--- config.mk ---
export PLATFORM = asap7
export DESIGN_NAME = nvme_cmd_id_alloc
export DESIGN_NICKNAME = d
export VERILOG_FILES = /design/src/rtl/nvme_cmd_id_alloc.sv
export SDC_FILE = /design/constraint.sdc
export NUM_CORES = 1
export LEC_CHECK = 0
export BUFFER_PORTS_ARGS = -buffer_cell BUFx2_ASAP7_75t_R
export CAP_MARGIN = 15
export CORE_UTILIZATION = 35
export CORNER = BC
export CTS_BUF_LIST = BUFx8_ASAP7_75t_R
export DETAILED_ROUTE_END_ITERATION = 7
export SKIP_LAST_GASP = 1
export SLEW_MARGIN = 30
export SYNTH_ARGS = -nofsm -noshare
export SYNTH_HDL_FRONTEND = slang
export SYNTH_SLANG_ARGS = --single-unit
--- constraint.sdc ---
# times in ps, capacitances in fF
create_clock -name axi_aclk -period 690 [get_ports axi_aclk]
set_clock_uncertainty 10 [all_clocks]
set_input_delay 0 -clock axi_aclk [delete_from_list [all_inputs] [get_ports axi_aclk]]
set_output_delay 0 -clock axi_aclk [all_outputs]
set_load 0.5 [all_outputs]
--- src/rtl/nvme_cmd_id_alloc.sv ---
// -----------------------------------------------------------------------------
// nvme_cmd_id_alloc
//
// Hands out 16-bit NVMe command ids {req_id, action_id, sq_id} to actions.
// req_id is issued in order per action and wraps at TRACK_NUM, so it lines up
// with the completion tracker's per-action read index. The number of
// outstanding commands per action is capped at TRACK_NUM. A small retire FSM
// polls the tracker on behalf of an action, retires completed commands and
// returns the tracker status to the action.
//
// Ports
//   axi_aclk / axi_aresetn      clock, synchronous active-low reset
//   track_init                  tracker memory is initialised; gates all activity
//   alloc_valid/ready           id request from an action (ready is combinational)
//   alloc_action_id/sq_id       requesting action and target submission queue
//   cmd_valid/ready, cmd_id     allocated id towards the SQ writer
//   cpl_req_valid/ready/id      action asks for its next completion
//   cpl_rsp_valid/ready/data    completion result: [0]=completed, [1]=status!=0
//   track_update, _id           one-cycle pulse + action id towards the tracker
//   track_update_done/_data     tracker result strobe and result
//   action_busy                 bit i set while action i has commands outstanding
//   underflow_err               sticky: a retire was seen with nothing outstanding
// -----------------------------------------------------------------------------
module nvme_cmd_id_alloc #(
    parameter int ACTION_ID_BITS = 4,
    parameter int QUEUE_ID_BITS  = 4,
    parameter int REQ_ID_BITS    = 8,
    parameter int TRACK_NUM      = 8
) (
    input  logic                                                axi_aclk,
    input  logic                                                axi_aresetn,
    input  logic                                                track_init,
    input  logic                                                alloc_valid,
    output logic                                                alloc_ready,
    input  logic [ACTION_ID_BITS-1:0]                           alloc_action_id,
    input  logic [QUEUE_ID_BITS-1:0]                            alloc_sq_id,
    output logic                                                cmd_valid,
    input  logic                                                cmd_ready,
    output logic [REQ_ID_BITS+ACTION_ID_BITS+QUEUE_ID_BITS-1:0] cmd_id,
    input  logic                                                cpl_req_valid,
    output logic                                                cpl_req_ready,
    input  logic [ACTION_ID_BITS-1:0]                           cpl_req_id,
    output logic                                                cpl_rsp_valid,
    input  logic                                                cpl_rsp_ready,
    output logic [1:0]                                          cpl_rsp_data,
    output logic                                                track_update,
    output logic [ACTION_ID_BITS-1:0]                           track_update_id,
    input  logic                                                track_update_done,
    input  logic [1:0]                                          track_update_data,
    output logic [2**ACTION_ID_BITS-1:0]                        action_busy,
    output logic                                                underflow_err
);

    localparam int NUM_ACT  = 2**ACTION_ID_BITS;
    localparam int CMD_BITS = REQ_ID_BITS + ACTION_ID_BITS + QUEUE_ID_BITS;
    // Counter must be able to hold TRACK_NUM itself (the "full" value).
    localparam int CNT_BITS = $clog2(TRACK_NUM + 1);

    localparam logic [CNT_BITS-1:0]    CNT_MAX  = CNT_BITS'(TRACK_NUM);
    localparam logic [CNT_BITS-1:0]    CNT_ZERO = {CNT_BITS{1'b0}};
    localparam logic [CNT_BITS-1:0]    CNT_ONE  = CNT_BITS'(1);
    localparam logic [REQ_ID_BITS-1:0] REQ_ZERO = {REQ_ID_BITS{1'b0}};
    localparam logic [REQ_ID_BITS-1:0] REQ_ONE  = REQ_ID_BITS'(1);
    localparam logic [REQ_ID_BITS-1:0] REQ_LAST = REQ_ID_BITS'(TRACK_NUM - 1);

    typedef enum logic [1:0] {
        S_IDLE = 2'd0,
        S_UPD  = 2'd1,
        S_WAIT = 2'd2,
        S_RSP  = 2'd3
    } state_t;

    // Registered state
    state_t                    state_q, state_d;
    logic                      cmd_valid_q, cmd_valid_d;
    logic [CMD_BITS-1:0]       cmd_id_q, cmd_id_d;
    logic                      track_update_q, track_update_d;
    logic [ACTION_ID_BITS-1:0] track_update_id_q, track_update_id_d;
    logic                      cpl_rsp_valid_q, cpl_rsp_valid_d;
    logic [1:0]                cpl_rsp_data_q, cpl_rsp_data_d;
    logic                      underflow_q, underflow_d;
    logic [NUM_ACT-1:0]        action_busy_q, action_busy_d;
    logic [REQ_ID_BITS-1:0]    req_id_q [NUM_ACT];
    logic [REQ_ID_BITS-1:0]    req_id_d [NUM_ACT];
    logic [CNT_BITS-1:0]       outstanding_q [NUM_ACT];
    logic [CNT_BITS-1:0]       outstanding_d [NUM_ACT];

    // Combinational helpers
    logic               alloc_ready_s;
    logic               alloc_fire_s;
    logic               cpl_req_ready_s;
    logic               retire_fire_s;
    logic               retire_empty_s;
    logic               retire_dec_s;
    logic [NUM_ACT-1:0] alloc_hit_s;
    logic [NUM_ACT-1:0] retire_hit_s;

    // Ready is gated by reset so nothing appears accepted while in reset.
    assign alloc_ready_s   = axi_aresetn & track_init & (~cmd_valid_q | cmd_ready) &
                             (outstanding_q[alloc_action_id] < CNT_MAX);
    assign alloc_fire_s    = alloc_valid & alloc_ready_s;
    assign cpl_req_ready_s = axi_aresetn & track_init & (state_q == S_IDLE);

    // A completed retire only counts while the FSM is genuinely waiting on the tracker.
    assign retire_fire_s   = track_init & (state_q == S_WAIT) & track_update_done & track_update_data[0];
    assign retire_empty_s  = (outstanding_q[track_update_id_q] == CNT_ZERO);
    assign retire_dec_s    = retire_fire_s & ~retire_empty_s;

    // Command id generation and the per-action req_id sequence.
    always_comb begin
        cmd_valid_d = cmd_valid_q;
        cmd_id_d    = cmd_id_q;
        for (int i = 0; i < NUM_ACT; i++) begin
            req_id_d[i] = req_id_q[i];
        end
        if (alloc_fire_s) begin
            cmd_valid_d = 1'b1;
            cmd_id_d    = {req_id_q[alloc_action_id], alloc_action_id, alloc_sq_id};
            if (req_id_q[alloc_action_id] == REQ_LAST) begin
                req_id_d[alloc_action_id] = REQ_ZERO;
            end else begin
                req_id_d[alloc_action_id] = req_id_q[alloc_action_id] + REQ_ONE;
            end
        end else if (cmd_ready) begin
            cmd_valid_d = 1'b0;
        end else begin
            cmd_valid_d = cmd_valid_q;
        end
    end

    // Per-action hit vectors for allocation and retirement.
    always_comb begin
        alloc_hit_s  = {NUM_ACT{1'b0}};
        retire_hit_s = {NUM_ACT{1'b0}};
        for (int i = 0; i < NUM_ACT; i++) begin
            alloc_hit_s[i]  = alloc_fire_s & (alloc_action_id == ACTION_ID_BITS'(i));
            retire_hit_s[i] = retire_dec_s & (track_update_id_q == ACTION_ID_BITS'(i));
        end
    end

    // Outstanding counters; a simultaneous alloc and retire on one action cancel out.
    always_comb begin
        underflow_d   = underflow_q | (retire_fire_s & retire_empty_s);
        action_busy_d = {NUM_ACT{1'b0}};
        for (int i = 0; i < NUM_ACT; i++) begin
            if (alloc_hit_s[i] && !retire_hit_s[i]) begin
                outstanding_d[i] = outstanding_q[i] + CNT_ONE;
            end else if (!alloc_hit_s[i] && retire_hit_s[i]) begin
                outstanding_d[i] = outstanding_q[i] - CNT_ONE;
            end else begin
                outstanding_d[i] = outstanding_q[i];
            end
            action_busy_d[i] = (outstanding_d[i] != CNT_ZERO);
        end
    end

    // Retire FSM next state; outputs are registered from the next state.
    always_comb begin
        state_d           = state_q;
        track_update_id_d = track_update_id_q;
        cpl_rsp_data_d    = cpl_rsp_data_q;
        if (!track_init) begin
            state_d = S_IDLE;
        end else begin
            case (state_q)
                S_IDLE: begin
                    if (cpl_req_valid) begin
                        track_update_id_d = cpl_req_id;
                        state_d           = S_UPD;
                    end else begin
                        state_d = S_IDLE;
                    end
                end
                S_UPD: begin
                    state_d = S_WAIT;
                end
                S_WAIT: begin
                    if (track_update_done) begin
                        cpl_rsp_data_d = track_update_data;
                        state_d        = S_RSP;
                    end else begin
                        state_d = S_WAIT;
                    end
                end
                S_RSP: begin
                    if (cpl_rsp_ready) begin
                        state_d = S_IDLE;
                    end else begin
                        state_d = S_RSP;
                    end
                end
                default: begin
                    state_d = S_IDLE;
                end
            endcase
        end
        track_update_d  = (state_d == S_UPD);
        cpl_rsp_valid_d = (state_d == S_RSP);
    end

    // State register with synchronous active-low reset.
    always_ff @(posedge axi_aclk) begin
        if (!axi_aresetn) begin
            state_q           <= S_IDLE;
            cmd_valid_q       <= 1'b0;
            cmd_id_q          <= {CMD_BITS{1'b0}};
            track_update_q    <= 1'b0;
            track_update_id_q <= {ACTION_ID_BITS{1'b0}};
            cpl_rsp_valid_q   <= 1'b0;
            cpl_rsp_data_q    <= 2'b00;
            underflow_q       <= 1'b0;
            action_busy_q     <= {NUM_ACT{1'b0}};
            for (int i = 0; i < NUM_ACT; i++) begin
                req_id_q[i]      <= REQ_ZERO;
                outstanding_q[i] <= CNT_ZERO;
            end
        end else begin
            state_q           <= state_d;
            cmd_valid_q       <= cmd_valid_d;
            cmd_id_q          <= cmd_id_d;
            track_update_q    <= track_update_d;
            track_update_id_q <= track_update_id_d;
            cpl_rsp_valid_q   <= cpl_rsp_valid_d;
            cpl_rsp_data_q    <= cpl_rsp_data_d;
            underflow_q       <= underflow_d;
            action_busy_q     <= action_busy_d;
            for (int i = 0; i < NUM_ACT; i++) begin
                req_id_q[i]      <= req_id_d[i];
                outstanding_q[i] <= outstanding_d[i];
            end
        end
    end

    assign alloc_ready     = alloc_ready_s;
    assign cpl_req_ready   = cpl_req_ready_s;
    assign cmd_valid       = cmd_valid_q;
    assign cmd_id          = cmd_id_q;
    assign track_update    = track_update_q;
    assign track_update_id = track_update_id_q;
    assign cpl_rsp_valid   = cpl_rsp_valid_q;
    assign cpl_rsp_data    = cpl_rsp_data_q;
    assign underflow_err   = underflow_q;
    assign action_busy     = action_busy_q;

endmodule

==> impl_results.md <==
* GPL Wtd Cong at 0.584
* Placed instance count at 1756
* Post-Layout Cell Count at 1900
* CP max FO at 86
* Worst hold margin at 5.50 ps
* Core Area at 579 sq um
* Later-pin clock latency in the skew report at 66 ps
* Root buffer cell: BUFx8
* Power Density at 5050 nW/um^2
* RSZ-0062 raised after global routing: no
* Number of port buffers at 65
* Status: finished clean
* CTS tree: built
* Share of cells above drive strength 1 at 35.2%
* # H-tree levels at 1
* Worst Setup Start Kind: primary input
* Pre-antenna DRT Iters at 4
* Critical path endpoint category: flop
* Initial core utilization at 35.2%
* Crit path time final at 440 ps
* Synth Flop Type: DFFHQNx1
* Post-route ant nets at 0
* Clk pin slew, worst setup/hold paths at 12 ps
* Worst-Margin Slew at 216 ps
* Row Count at 89
* Routed wire length at 5180 microns
* # DRC at 0
* Type of the worst setup path: in2reg
* Main area contributors after synthesis: DFFHQNx1 34%, AND2x2 7.0%, OA211x2 6.1%, NAND2x1 5.6%, OAI22x1 5.2%
* #FFs+latches synth at 240
* Syn Std Cell Area at 204 sq um
* Synth-to-layout area growth at 7.38%
* Area of the multi-input gates at 116 sq um
* ANT cells at 0
* Wire per inst at 2.73 microns
* Final setup viols at 0
* Nets at 1726
* Vias at 15400
* Synth area leader: DFFHQNx1
* Pin count of the biggest net entering global routing at 87
* Rel. slew slack at 32.4%
* Number of global-route vias before repair at 13600
* Sequential fraction of the synthesis area at 34.4%
* Cell variety after synth at 46
* Mean area per synthesized cell at 0.126 sq um
* Top cells by count, synth: 240 x DFFHQNx1, 169 x INVx1, 162 x AND2x2
* Endpoints failing hold at 0
* Period utilization at 63.8%
* Clk sinks at 240
* DIE WIDTH at 26.1 microns
* Hold buffer count at cts at 93
* Synthesized netlist cell count at 1618
* Synth top area share at 34.4%
* Synth async-reset ratio at 0%
* CTS buffer count at 29
* Total gr overflow at 0
* Max frequency at 2270 MHz
* Post-CTS Setup Inserts at 0
* Max-slew violations at 0
* TNS Setup at 0 ps
* Via density per instance at 8.11
* Crit path DAT at 480 ps
* Min-delay worst type: in2reg
* Die area at 682 sq um
* VDD IR-drop max at 1.87 mV
* Max Cap Viol at 0
* Die H at 26.1 microns
* Clk buf depth at 3
* First-pass GRT wire length at 7610 microns
* Gates resized, CTS repair at 0
* Worst slack at placement at 218 ps
* Critical Path RT at 730 ps
* Final worst slack at 250 ps
* Leak Pwr at 148 nW
* DRT iter0 DRCs at 368
* Fillers at 2710
* HPWL Detailed at 3540 microns
* Most common cell in the netlist: DFFHQNx1
* Num ports at 66
* Warnings from Yosys at 1
* Seq. cell area at 70.0 sq um
* All-Layer GR Usage at 8.86%
* Syn Nets at 1640
[cells in the final DEF, fill, tap and decap left out, types with 7 or more instances in the layout]
cell        n
BUFx3       7
AOI21x1    25
OA211x2   107
DFFHQNx1  240
AO22x1      8
AND2x2    162
XNOR2x2    45
NOR2x1     58
AND5x1     11
OA21x2     28
AO21x1     49
INVx2      11
AND2x4     14
AO32x1     28
AOI211x1    8
OAI22x1    73
INVx1     174
OAI21x1    33
BUFx2     156
OR2x2      14
BUFx8      33
AND4x1     54
NAND2x1   131
OR4x1      31
OR3x1      86
AND3x1     78
NOR3x1     11
[cells by family after synthesis]
| kind of cell | Yosys count | synth area share (%) |
|---|---|---|
| and+or+nand+nor | 666 | 30.7 |
| AOI/OAI and AO/OA | 376 | 22.4 |
| buffers and inverters | 284 | 8.47 |
| DFF | 240 | 34.4 |
| xor gates and xnor gates | 52 | 4.10 |
[final timing paths]
path | start | end | slack, ps | cells past startpoint
worst max-delay path | alloc_action_id[1] | req_id_q[11][0] | 250 | 13
worst min-delay path | alloc_sq_id[0] | cmd_id[0] | 5 | 7
worst max register to register | flop | action_busy[0] | 270 | 11
worst min register to register | req_id_q[13][7] | req_id_q[13][7] | 26 | 1
[state kept, by name (all words and copies together), names as in the netlist, named ones only]
register,flops
action_busy,16
cmd_id,16
cmd_valid,1
cpl_rsp_data,2
cpl_rsp_valid,1
outstanding_q,64
req_id_q,128
state_q,2
track_update,1
track_update_id,4
underflow_err,1
[power breakdown]
part / internal [W] / switching, W
Combinational: 0.0000542 / 0.0000903
Sequential: 0.000534 / 0.00000589
Clock: 0.000221 / 0.000199
Total: 0.000809 / 0.000295
[final cells by class]
class,instances,share of cell area (%)
Timing Repair Buffer,168,5.89
Sequential cell,240,32.0
Clock buffer,33,2.64
Clock inverter,16,0.400
Tap cell,178,2.37
Inverter,171,3.45
Multi-Input combinational cell,1094,53.2
[through the flow]
| step | area, sq um | power [W] | util [%] |
|---|---|---|---|
| after global routing | 219 | 0.00113 | 37.8 |
| after detailed placement | 205 | 0.000687 | 35.4 |
| after floorplan | 204 | 0.000670 | - |
| after global placement | 204 | 0.000687 | 35.3 |
| final | 219 | 0.00110 | 37.8 |
| after CTS | 218 | 0.00111 | 37.7 |
[routing by layer]
metal / GRT usage [%] / part of all wire (%) / wire (microns)
M7: 0 / 0 / 0
M6: 0 / 0.019 / 1
M5: 1.32 / 2.2 / 114
M4: 2.17 / 9.8 / 509
M3: 17.9 / 48 / 2490
M2: 21.6 / 40 / 2060
[critical path, stage by stage]
cell	delay, ps
BUFx3	22
BUFx6f	38
NAND2x2	76
NOR2x1	15
OR4x1	33
AND4x1	28
OR5x1	38
OR3x1	47
BUFx6f	29
BUFx10	22
AND2x2	24
OA22x2	23
NOR2x1	7
Power figures use the tool's default switching activity.
